## src/rtl/kb_event_fifo_pkg.sv

```systemverilog
// Shared definitions for the PS/2 keyboard event path: scan-code constants,
// parser state encodings, event field layout and small helpers.
package kb_event_fifo_pkg;

  // Prefix bytes
  localparam logic [7:0] SC_EXT       = 8'hE0;
  localparam logic [7:0] SC_BRK       = 8'hF0;

  // Status / error bytes that never become key events
  localparam logic [7:0] SC_BAT       = 8'hAA;
  localparam logic [7:0] SC_ACK       = 8'hFA;
  localparam logic [7:0] SC_RESEND    = 8'hFE;
  localparam logic [7:0] SC_ERR0      = 8'h00;
  localparam logic [7:0] SC_ERR1      = 8'hFF;
  localparam logic [7:0] SC_ECHO_FAIL = 8'hFC;

  // Parser states, kept as plain constants for legacy tools
  localparam logic [1:0] ST_IDLE   = 2'd0;
  localparam logic [1:0] ST_EXT    = 2'd1;
  localparam logic [1:0] ST_BRK    = 2'd2;
  localparam logic [1:0] ST_EXTBRK = 2'd3;

  // Event word layout: {brk, ext, code[7:0]}
  localparam int EV_W       = 10;
  localparam int EV_BRK_BIT = 9;
  localparam int EV_EXT_BIT = 8;

  // Bytes that abort any pending prefix and are never queued
  function automatic logic is_filtered(input logic [7:0] b);
    return (b == SC_ERR0) || (b == SC_BAT) || (b == SC_ACK) ||
           (b == SC_ECHO_FAIL) || (b == SC_RESEND) || (b == SC_ERR1);
  endfunction

  // Pack an event word
  function automatic logic [EV_W-1:0] make_event(input logic brk, input logic ext,
                                                 input logic [7:0] code);
    return {brk, ext, code};
  endfunction

endpackage

```

## src/rtl/kb_event_fifo_sync_fifo.sv

```systemverilog
// Synchronous FIFO with registered write and head-of-queue read port.
// No fall-through: a push into an empty FIFO becomes visible one cycle later.
module sync_fifo #(
  parameter int WIDTH = 10,
  parameter int DEPTH = 16
) (
  input  logic                     clk,
  input  logic                     rst_n,
  input  logic                     push,
  input  logic [WIDTH-1:0]         push_data,
  input  logic                     pop,
  output logic [WIDTH-1:0]         rd_data,
  output logic [$clog2(DEPTH):0]   level,
  output logic                     full,
  output logic                     empty
);

  localparam int PW = $clog2(DEPTH);
  localparam int LW = $clog2(DEPTH) + 1;
  localparam logic [LW-1:0] FULL_LVL = LW'(DEPTH);

  logic [WIDTH-1:0] mem_q [DEPTH];
  logic [WIDTH-1:0] mem_d [DEPTH];
  logic [PW-1:0]    wr_ptr_q, wr_ptr_d;
  logic [PW-1:0]    rd_ptr_q, rd_ptr_d;
  logic [LW-1:0]    level_q, level_d;
  logic             do_push;
  logic             do_pop;

  assign full    = (level_q == FULL_LVL);
  assign empty   = (level_q == '0);
  assign level   = level_q;
  assign rd_data = empty ? '0 : mem_q[rd_ptr_q];

  // A pop needs data; a push into a full FIFO only succeeds alongside a pop
  assign do_pop  = pop & ~empty;
  assign do_push = push & (~full | do_pop);

  // Next-state for storage, pointers (wrap modulo DEPTH) and occupancy
  always_comb begin
    mem_d    = mem_q;
    wr_ptr_d = wr_ptr_q;
    rd_ptr_d = rd_ptr_q;
    level_d  = level_q;
    if (do_push) begin
      mem_d[wr_ptr_q] = push_data;
      wr_ptr_d        = wr_ptr_q + PW'(1);
    end
    if (do_pop) begin
      rd_ptr_d = rd_ptr_q + PW'(1);
    end
    case ({do_push, do_pop})
      2'b10:   level_d = level_q + LW'(1);
      2'b01:   level_d = level_q - LW'(1);
      default: level_d = level_q;
    endcase
  end

  // State registers, fully cleared on reset so a reset also flushes queued events
  always_ff @(posedge clk or negedge rst_n) begin
    if (!rst_n) begin
      for (int i = 0; i < DEPTH; i++) mem_q[i] <= '0;
      wr_ptr_q <= '0;
      rd_ptr_q <= '0;
      level_q  <= '0;
    end else begin
      mem_q    <= mem_d;
      wr_ptr_q <= wr_ptr_d;
      rd_ptr_q <= rd_ptr_d;
      level_q  <= level_d;
    end
  end

endmodule

```

## src/rtl/kb_event_fifo.sv

```systemverilog
// PS/2 keyboard event front end in the system clock domain: synchronises the
// byte toggle, parses E0/F0 prefixes into {brk, ext, code} events and queues
// them for the consumer with a sticky overflow flag.
module kb_event_fifo
  import kb_event_fifo_pkg::*;
#(
  parameter int DEPTH      = 16,
  parameter int EMIT_BREAK = 1
) (
  input  logic                   CLK,
  input  logic                   RST_N,
  input  logic [7:0]             key_code,
  input  logic                   key_tgl,
  output logic [9:0]             ev_data,
  output logic                   ev_valid,
  input  logic                   ev_ready,
  output logic                   ovf,
  input  logic                   ovf_clr,
  output logic [$clog2(DEPTH):0] level
);

  localparam logic EMIT_EN = (EMIT_BREAK != 0);

  // Toggle synchroniser; s1 is the metastability catcher
  logic s1_q, s1_d;
  logic s2_q, s2_d;
  logic s3_q, s3_d;
  logic strobe;

  // Captured byte, one cycle after the strobe
  logic [7:0] byte_q, byte_d;
  logic       byte_vld_q, byte_vld_d;

  // Parser state and registered push request toward the FIFO
  logic [1:0]      state_q, state_d;
  logic            push_q, push_d;
  logic [EV_W-1:0] push_data_q, push_data_d;

  // Overflow flag and FIFO handshake
  logic ovf_q, ovf_d;
  logic fifo_full;
  logic fifo_empty;
  logic fifo_push;
  logic pop;
  logic drop;

  assign strobe    = s2_q ^ s3_q;
  assign ev_valid  = ~fifo_empty;
  assign pop       = ev_valid & ev_ready;
  assign drop      = push_q & fifo_full & ~pop;
  assign fifo_push = push_q & ~drop;
  assign ovf       = ovf_q;

  // Synchroniser shift and byte capture on each detected toggle edge
  always_comb begin
    s1_d       = key_tgl;
    s2_d       = s1_q;
    s3_d       = s2_q;
    byte_vld_d = strobe;
    byte_d     = strobe ? key_code : byte_q;
  end

  // Prefix parser: one byte per strobe, holds state otherwise
  always_comb begin
    state_d     = state_q;
    push_d      = 1'b0;
    push_data_d = push_data_q;
    if (byte_vld_q) begin
      if (is_filtered(byte_q)) begin
        state_d = ST_IDLE;
      end else begin
        case (state_q)
          ST_IDLE: begin
            if (byte_q == SC_EXT) begin
              state_d = ST_EXT;
            end else if (byte_q == SC_BRK) begin
              state_d = ST_BRK;
            end else begin
              push_d      = 1'b1;
              push_data_d = make_event(1'b0, 1'b0, byte_q);
              state_d     = ST_IDLE;
            end
          end
          ST_EXT: begin
            if (byte_q == SC_BRK) begin
              state_d = ST_EXTBRK;
            end else if (byte_q == SC_EXT) begin
              state_d = ST_EXT;
            end else begin
              push_d      = 1'b1;
              push_data_d = make_event(1'b0, 1'b1, byte_q);
              state_d     = ST_IDLE;
            end
          end
          ST_BRK: begin
            if (byte_q == SC_BRK) begin
              state_d = ST_BRK;
            end else if (byte_q == SC_EXT) begin
              state_d = ST_EXTBRK;
            end else begin
              push_d      = EMIT_EN;
              push_data_d = make_event(1'b1, 1'b0, byte_q);
              state_d     = ST_IDLE;
            end
          end
          ST_EXTBRK: begin
            if ((byte_q == SC_BRK) || (byte_q == SC_EXT)) begin
              state_d = ST_EXTBRK;
            end else begin
              push_d      = EMIT_EN;
              push_data_d = make_event(1'b1, 1'b1, byte_q);
              state_d     = ST_IDLE;
            end
          end
          default: state_d = ST_IDLE;
        endcase
      end
    end
  end

  // Sticky overflow: a drop in the same cycle as a clear keeps the flag set
  always_comb begin
    ovf_d = ovf_q;
    if (drop) begin
      ovf_d = 1'b1;
    end else if (ovf_clr) begin
      ovf_d = 1'b0;
    end
  end

  // Control and pipeline registers; reset drops any partial prefix
  always_ff @(posedge CLK or negedge RST_N) begin
    if (!RST_N) begin
      s1_q        <= 1'b0;
      s2_q        <= 1'b0;
      s3_q        <= 1'b0;
      byte_q      <= '0;
      byte_vld_q  <= 1'b0;
      state_q     <= ST_IDLE;
      push_q      <= 1'b0;
      push_data_q <= '0;
      ovf_q       <= 1'b0;
    end else begin
      s1_q        <= s1_d;
      s2_q        <= s2_d;
      s3_q        <= s3_d;
      byte_q      <= byte_d;
      byte_vld_q  <= byte_vld_d;
      state_q     <= state_d;
      push_q      <= push_d;
      push_data_q <= push_data_d;
      ovf_q       <= ovf_d;
    end
  end

  sync_fifo #(
    .WIDTH (EV_W),
    .DEPTH (DEPTH)
  ) u_fifo (
    .clk       (CLK),
    .rst_n     (RST_N),
    .push      (fifo_push),
    .push_data (push_data_q),
    .pop       (pop),
    .rd_data   (ev_data),
    .level     (level),
    .full      (fifo_full),
    .empty     (fifo_empty)
  );

endmodule

```

## config.mk

```make
export PLATFORM = asap7
export DESIGN_NAME = kb_event_fifo
export DESIGN_NICKNAME = d
export VERILOG_FILES = /design/src/rtl/kb_event_fifo_pkg.sv /design/src/rtl/kb_event_fifo_sync_fifo.sv /design/src/rtl/kb_event_fifo.sv
export SDC_FILE = /design/constraint.sdc
export NUM_CORES = 1
export LEC_CHECK = 0
export BUFFER_PORTS_ARGS = -buffer_cell BUFx2_ASAP7_75t_R
export CORE_MARGIN = 1.2
export CORE_UTILIZATION = 50
export CORNER = TC
export CTS_CLUSTER_SIZE = 12
export DETAILED_ROUTE_END_ITERATION = 16
export HOLD_SLACK_MARGIN = 15.0
export PLACE_DENSITY_LB_ADDON = 0.08
export SYNTH_ARGS = -nofsm -noshare
export SYNTH_HDL_FRONTEND = slang
export SYNTH_SLANG_ARGS = --single-unit
```

## constraint.sdc

```tcl
# times in ps, capacitances in fF
create_clock -name CLK -period 780 [get_ports CLK]
set_clock_uncertainty 10 [all_clocks]
set_input_delay 156 -clock CLK [delete_from_list [all_inputs] [get_ports CLK]]
set_output_delay 156 -clock CLK [all_outputs]
set_load 2 [all_outputs]
```

; ---- Yosys cells after proc, flatten, opt, wreduce, memory -nomap -nowiden
; Index checks and enable logic that the tools add are counted.
[totals]
reg_bits = 199
elab_cells = 119
in_bits = 13
[op_classes]
mux = 35
reduce_logical = 14
n_addsub = 4
bitwise_logic = 15
n_lt_le_gt_ge = 3
n_eq_ne = 20
[op_table]
columns = op, count
row1 = 160-bit bitwise mux, 1
row2 = 10-bit two-way mux, 11
row3 = "8-bit == test, second input constant", 7
row4 = 10-bit binary-select mux with 4-bit select, 1
row5 = 10-bit demux with 4-bit select, 1
row6 = 10-bit one-hot mux with 4 select lines, 1
row7 = 2-bit two-way mux, 7
row8 = "2-bit != test, second input constant", 7
row9 = "5-bit >= comparator, second input constant", 2
row10 = 1-bit two-way mux, 10
row11 = 4-bit NOT with 5-bit output, 2
row12 = 5-bit one-hot mux with 2 select lines, 1
row13 = 9-bit AND reduction, 1
row14 = "4-bit by 1-bit adder with 4-bit output, second input constant", 2
row15 = 8-bit zero test, 1
row16 = 2-bit one-hot mux with 4 select lines, 1
row17 = 1-bit bitwise AND, 6
row18 = "2-bit == test, second input constant", 3
row19 = 1-bit logical OR, 6
row20 = "5-bit by 1-bit adder with 5-bit output, second input constant", 1
row21 = "5-bit == test, second input constant", 1
row22 = 5-bit zero test, 1
row23 = "5-bit by 1-bit less-than comparator with 1-bit output, second input constant", 1
row24 = 1-bit NOT, 5
row25 = other kinds (9), 11

; ---- Depth between registers and ports, before layout
; Gate-level depths: netlist of run 1.
[logic_depth]
depth_word = 10
mapped_depth = 8

; ---- Modules after synthesis
; Synthesis of run 1 repeated with hierarchy kept, for this count alone.
[hier_totals]
hier_cells = 1014
area_unflattened_um2 = 149.897
[by_module_without_submodules]
columns = mod, area_each_um2, instances, cells_each, seq_area_each_um2
row1 = sync_fifo, 131.045, 1, 889, 65.581
row2 = kb_event_fifo, 18.852, 1, 125, 9.856

; ---- Least setup slack after synthesis of run 1
; No wires, ideal clock.
[synth_timing]
kind = register to output
from = register u_fifo.rd_ptr_q[1]
to = output ev_data[0]
t_required_ps = 614.0
t_arrival_ps = 234.7
path_stages_with_launch = 7
setup_slack_ps = 379.3
n_path_buf = 1
path_cell_list = DFFASRHQNx1 > INVx1 > BUFx2 > OA211x2 > OR3x1 > OA21x2 > AO32x1
[synth_between]
elab_chain_len = 5
[synth_lines]
columns = element, line
row1 = from (decl), kb_event_fifo_sync_fifo.sv:25  ; logic [PW-1:0] rd_ptr_q, rd_ptr_d;
row2 = from (signal assigned), kb_event_fifo_sync_fifo.sv:69  ; rd_ptr_q <= rd_ptr_d;
row3 = 4-bit NOT with 5-bit output (implied by the code), kb_event_fifo_sync_fifo.sv:33  ; assign rd_data = empty ? '0 : mem_q[rd_ptr_q];
row4 = 10-bit binary-select mux with 4-bit select, kb_event_fifo_sync_fifo.sv:33
row5 = 10-bit two-way mux (implied by the code) (2 in series), kb_event_fifo_sync_fifo.sv:33
row6 = 10-bit two-way mux, kb_event_fifo_sync_fifo.sv:33
row7 = to (decl), kb_event_fifo.sv:14  ; output logic [9:0] ev_data,
; Every way passes these cells. The select of a mux whose other input is x is not followed.

; ---- Worst setup path in the final report of run 1
[layout_timing]
from = register u_fifo.rd_ptr_q[2]
to = output ev_data[8]
; The elaborated chain is that of the path after synthesis.

==> impl_metrics.py, run 1 <==
metrics = {
    "placement": {
        "place.gp.congestion": 0.541,
        "placed_area_um2": 163,
        "portBuffers": 29,
        "dp_hpwl_um": 2100,
        "dp_cells": 1330,
    },
    "route": {
        "dr.pass1.iters": 4,
        "wirelength_um": 3140,
        "drt_iter0_drc": 251,
        "vias": 9867,
        "antenna_left": 0,
        "vias_per_cell": 7.24,
        "drc_errors": 0,
        "wl_per_cell_um": 2.31,
    },
    "cts": {
        "clk_latency_ps": 91,
        "clock-sinks": 199,
        "htreeDepth": 4,
        "root_buffer": "BUFx4",
        "clock_path_buffers": 2,
        "ctsResizeCount": 0,
        "cts_tree": "done",
        "post-cts-setup-buffers": 0,
        "cts_hold_buf": 0,
        "numCtsBuffers": 17,
        "path_clk_slew_ps": 21,
    },
    "synth": {
        "synth-seq-cells": 199,
        "yosysUniqueCellTypes": 36,
        "yosys-top-cells-area": "DFFASRHQNx1 48%, NAND2x1 9.1%, AOI21x1 6.9%",
        "synth_comb_area_leader": "compound AO/OA/AOI/OAI gates",
        "synth_area_per_cell_um2": 0.148,
        "synth-compound-area-share_pct": 22.6,
        "synthSimpleGateAreaFrac_pct": 19.8,
        "ys.warnings.count": 1,
        "synth-xor-area-share_pct": 1.05,
        "yosysTopAreaCellShare_pct": 48.5,
        "seq_area_frac_synth_pct": 48.5,
        "synthAdderAreaFrac_pct": 0.131,
        "synthCells": 1050,
        "synth_area_um2": 156,
        "yosysTopAreaCell": "DFFASRHQNx1",
    },
    "worst_setup_path": {
        "cp_cell_sequence": "INVx1 -> OR3x1 -> OA21x2 -> AO32x1 -> BUFx2",
        "worst-path-max-fanout": 22,
        "max_stage_delay_ps": 128,
        "crit_family": "buffers and inverters",
        "cp-end-kind": "output port",
        "setup.worst_path.class": "flip-flop to output port",
        "cp.arrival_ps": 466,
        "start_kind": "flip-flop",
        "crit_slowest_cell": "DFFASRHQNx1",
        "worst_r2r_path_depth": 4,
        "cp.required_ps": 614,
        "cp.buffers_inverters": 2,
        "cp.depth": 5,
    },
    "power_and_ir_drop": {
        "p_leak_nw": 112,
        "p_int_mw": 0.942,
        "totalPowerFinal_mw": 1.52,
        "powerDensity_nw_per_um2": 8990,
        "combinationalPowerShare_pct": 43.0,
        "seqPwrFrac_pct": 41.8,
        "p_clk_share_pct": 15.1,
        "switching_share_pct": 38.1,
        "ir_drop_mv": 3.37,
        "switching_power_mw": 0.580,
    },
    "die": {
        "die_h_um": 20.0,
        "die_w_um": 20.0,
        "core_um2": 303,
        "pin_count": 30,
        "num_rows": 64,
        "die_area_um2": 402,
        "start_util_pct": 51.3,
    },
    "timing": {
        "slew_headroom_pct": 22.1,
        "worstMarginPinSlew_ps": 249,
        "maxSlewViolCount": 0,
        "rsz0062_at_grt": "no",
        "min_period_over_period_pct": 81.0,
        "period_needed_ps": 632,
        "hold_viol_final": 0,
        "final.setup.tns_ps": 0,
        "setup_viol_count_final": 0,
        "fmax_mhz": 1580,
    },
    "layout": {
        "nFillCells": 1659,
        "antenna_cells": 0,
        "stdcell_area_um2": 169,
        "fin_util_pct": 55.8,
        "nNetsFinal": 1235,
        "drive_above_1_share_pct": 29.7,
        "area_growth_pct": 8.76,
        "stdcell_count": 1362,
    },
    "hold_path": {
        "hold_class": "flip-flop to flip-flop",
        "min_path_cells": 1,
    },
    "flow_run": {
        "drv_cap": 0,
    },
    "run_status": {
        "status": "completed",
    },
    "global_routing": {
        "grt_max_degree": 103,
        "grt_pass1_vias": 8659,
        "grt_pass1_wl_um": 4880,
        "grt.overflow.total": 0,
        "grt_usage_pct": 9.62,
    },
}
layer usage:
metal  vias up  global-route usage, %  wire (µm)
M7           -                      0          0
M5           0                   1.50         33
M2        5727                   23.6       1290
M1        3620                      -          -
M4          33                   2.13        228
M6           0                      0          0
M3         487                   19.7       1590
flip-flops by register name, indices dropped and copies added, names as in the netlist:
register and flops:
u_fifo.wr_ptr_q 4, byte_q 8, push_data_q 10, u_fifo.mem_q 160
byte_vld_q 1, u_fifo.level 5, u_fifo.rd_ptr_q 4, s1_q 1
state_q 2, ovf 1, s2_q 1, s3_q 1
push_q 1
area by class of cell:
type | count | area, µm² | area share, %
inverter | 104 | 4.59 | 2.71
timing repair buffer | 33 | 2.68 | 1.59
tap | 128 | 3.73 | 2.21
tie | 199 | 8.70 | 5.14
clock buffer | 17 | 3.37 | 1.99
multi-input combinational | 667 | 67.8 | 40.1
sequential | 199 | 75.4 | 44.6
clock inverter | 15 | 2.90 | 1.71
cells in the final DEF (no fill, tap or decap), types with 6 or more instances in the layout:
master,netlist,final
DFFASRHQNx1,199,199
TIEHIx1,1,199
NAND2x1,162,162
OA21x2,104,104
INVx1,103,103
AOI21x1,92,92
AND2x2,83,83
OA211x2,80,80
OR3x1,32,32
BUFx2,37,28
AO21x1,20,20
NOR2x1,17,17
BUFx10,0,16
AND4x1,13,13
AO32x1,10,10
AND3x1,10,10
NAND2x2,9,9
XNOR2x2,6,6
cell usage after synthesis (all sizes together):
library cell and instances:
AND3 11, XOR2 2, OR2 4, AO21 22
TIEHI 1, BUF 79, OA21 104, OAI21 4
NOR2 17, AND4 18, AND5 1, AO32 10
DFFASRHQN 199, AOI21 92, AND2 83, AOI22 1
NAND2 171, NOR3 1, OA211 80, FA 1
AOI211 1, OAI22 1, XNOR2 8, INV 104
OR3 33, OA31 2
logic make-up after synthesis:
family,count (synthesis)
other,1
AO/OA/AOI/OAI,317
buffers and inverters,183
adder cells (fa/ha/maj),1
AND/OR/NAND/NOR,339
flip-flops,199
XOR/XNOR,10
worst paths after layout:
kind	startpoint	endpoint	slack (ps)
setup / recovery	u_fifo.rd_ptr_q[2]$_DFFE_PN0P_	ev_data[8]	148
hold / removal	s1_q$_DFF_PN0_	s2_q$_DFF_PN0_	37
setup reg to reg	push_q$_DFF_PN0_	u_fifo.mem_q[40]$_DFFE_PN0P_	412
hold reg to reg	s1_q$_DFF_PN0_	s2_q$_DFF_PN0_	37
max in group asynchronous	RST_N	u_fifo.mem_q[45]$_DFFE_PN0P_	494
min in group asynchronous	RST_N	u_fifo.mem_q[142]$_DFFE_PN0P_	86
power by group through the flow:
stage | clock network [mW] | registers, mW | logic [mW]
global placement | 0 | 0.645 | 0.651
floorplan | 0 | 0.602 | 0.615
CTS | 0.233 | 0.638 | 0.655
finish | 0.230 | 0.637 | 0.655
detailed placement | 0 | 0.647 | 0.654
global route | 0.243 | 0.646 | 0.685
per-stage QoR:
stage,setup slack [ps],hold WS (ps)
2_1_floorplan,379,36.6
3_3_place_gp,252,37.2
3_5_place_dp,243,38.3
4_1_cts,145,37.9
5_1_grt,127,38.7
6_report,148,37.3
(Power assumes the default switching activity.)
==> run 2: changes to the inputs <==
==> constraint.sdc (replaced) <==
# times in ps, capacitances in fF
create_clock -name CLK -period 520 [get_ports CLK]
set_clock_uncertainty 10 [all_clocks]
set_input_delay 104 -clock CLK [delete_from_list [all_inputs] [get_ports CLK]]
set_output_delay 104 -clock CLK [all_outputs]
set_load 2 [all_outputs]
==> run 2 against run 1 <==
Compared with the run above: worst setup slack worse by 140 ps; power rose by 52%; clock power up 50%; sequential share of layout area fell by 0.26 points; wire length up 4.3%; critical path depth grew 1; via count is 2.4% higher; worst hold slack lost 16 ps; critical path type unchanged; critical endpoint unchanged; largest cell class unchanged.
==> impl_metrics.py, run 2 (synthesized netlist as in run 1, its figures left out) <==
metrics = {
    "worst_setup_path": {
        "cp.required_ps": 406,
        "max_stage_delay_ps": 79,
        "path_common_cell": "OA21x2",
        "setup.worst_path.class": "flip-flop to output port",
        "start_kind": "flip-flop",
        "cp.buffers_inverters": 2,
        "crit_slowest_cell": "DFFASRHQNx1",
        "cp-startpoint": "u_fifo.rd_ptr_q[0]$_DFFE_PN0P_",
        "crit_family": "compound AO/OA/AOI/OAI gates",
        "cp_cell_sequence": "BUFx24 -> OA21x2 -> AO21x1 -> OA21x2 -> AO32x1 -> BUFx2",
        "reg2reg_from": "u_fifo.level[3]$_DFFE_PN0P_",
        "worst-path-max-fanout": 60,
        "cp-end-kind": "output port",
        "cp.arrival_ps": 401,
    },
    "cts": {
        "htreeDepth": 4,
        "clock_path_buffers": 2,
        "clk_latency_ps": 91,
        "path_clk_slew_ps": 20,
        "root_buffer": "BUFx4",
        "clock-sinks": 199,
        "cts_tree": "done",
        "numCtsBuffers": 17,
    },
    "layout": {
        "antenna_cells": 0,
        "layout_common_cells": "199 x DFFASRHQNx1, 199 x TIEHIx1, 161 x NAND2x1",
        "area_growth_pct": 9.39,
        "nNetsFinal": 1246,
        "largest_register_ffs": 160,
        "regMostFlops": "u_fifo.mem_q",
        "stdcell_area_um2": 170,
        "largestRegisters": "u_fifo.mem_q: 160 flops, push_data_q: 10 flops, byte_q: 8 flops",
        "drive_above_1_share_pct": 30.4,
    },
    "die": {
        "die_w_um": 20.0,
        "die_h_um": 20.0,
        "core_um2": 303,
        "start_util_pct": 51.3,
        "pin_count": 30,
        "num_rows": 64,
        "die_area_um2": 402,
    },
    "timing": {
        "period_needed_ps": 515,
        "slew_headroom_pct": 31.4,
        "setup_viol_count_final": 0,
        "final.setup.tns_ps": 0,
        "hold_viol_final": 0,
        "fmax_mhz": 1940,
        "worstMarginPinSlew_ps": 220,
        "maxSlewViolCount": 0,
        "rsz0062_at_grt": "no",
        "min_period_over_period_pct": 99.1,
    },
    "route": {
        "drc_errors": 0,
        "wirelength_um": 3280,
        "vias": 10100,
        "wl_per_cell_um": 2.39,
        "antenna_left": 0,
        "dr.pass1.iters": 4,
        "vias_per_cell": 7.36,
        "drt_iter0_drc": 355,
    },
    "placement": {
        "place.gp.congestion": 0.567,
        "dp_hpwl_um": 2060,
        "portBuffers": 29,
        "placed_area_um2": 164,
    },
    "power_and_ir_drop": {
        "p_leak_nw": 114,
        "ir_drop_mv": 4.24,
        "powerDensity_nw_per_um2": 13600,
    },
    "global_routing": {
        "grt_pass1_vias": 8634,
        "grt_usage_pct": 9.77,
        "grt_pass1_wl_um": 4930,
        "grt.overflow.total": 0,
        "grt_max_degree": 121,
    },
    "run_status": {
        "status": "completed",
    },
    "flow_run": {
        "drv_cap": 0,
    },
    "hold_path": {
        "hp-start": "key_code[0]",
        "hold_class": "input port to flip-flop",
    },
}
## run 2: cell count changes in the layout (fill, tap and decap cells not counted), sizes merged
cell | before | now
BUF | 50 | 62
CKINVDC | 6 | 3
INV | 113 | 115
## run 2: final timing paths
path,endpoint,slack (ps),cells past startpoint
max,ev_data[8],5,6
min,byte_q[0]$_DFFE_PN0P_,22,2
max reg2reg,u_fifo.mem_q[61]$_DFFE_PN0P_,138,6
min reg2reg,s2_q$_DFF_PN0_,36,1
max in group asynchronous,u_fifo.mem_q[71]$_DFFE_PN0P_,316,3
min in group asynchronous,u_fifo.mem_q[150]$_DFFE_PN0P_,27,2
## run 2: final cells by class
class / instances / area (µm²)
timing repair buffer: 44 / 4.23
clock buffer: 18 / 3.57
multi-input combinational: 667 / 67.9
tie: 199 / 8.70
clock inverter: 14 / 2.06
tap: 128 / 3.73
fill: 1646 / 133
inverter: 104 / 4.61
sequential: 199 / 75.4
## run 2: per-stage QoR
stage / util (%) / setup slack (ps) / total power, mW / instances / hold WS, ps
after detailed placement: 54.0 / 98.0 / 1.96 / 1335 / 37.0
after CTS: 55.9 / 0.731 / 2.29 / 1369 / 17.8
after global placement: 54.0 / 99.4 / 1.95 / 1335 / 36.8
final: 56.1 / 4.88 / 2.31 / 1373 / 21.6
after floorplan: - / 171 / 1.83 / 1248 / 36.6
after global routing: 56.1 / 0.330 / 2.38 / 1373 / 15.7
## run 2: routing by layer
layer / GRT usage [%] / up-vias / wire, µm
M7: 0 / - / 0
M6: 0 / 0 / 0
M5: 1.44 / 0 / 33
M4: 2.41 / 32 / 308
M3: 19.4 / 562 / 1600
M2: 24.6 / 5863 / 1330
M1: - / 3642 / -
## run 2: what timing repair did
action | 4_1_cts | 5_1_grt
endpoints found under the setup margin | 0 | 10
hold buffers | 2 | 2
setup buffers | 0 | 1
resized for setup | 0 | 2
endpoints found under the hold margin | 2 | 2
## run 2: power by group
group / switching (mW) / total [mW] / internal, mW
sequential: 0.189 / 0.952 / 0.763
combinational: 0.504 / 1.01 / 0.508
clock: 0.185 / 0.344 / 0.159
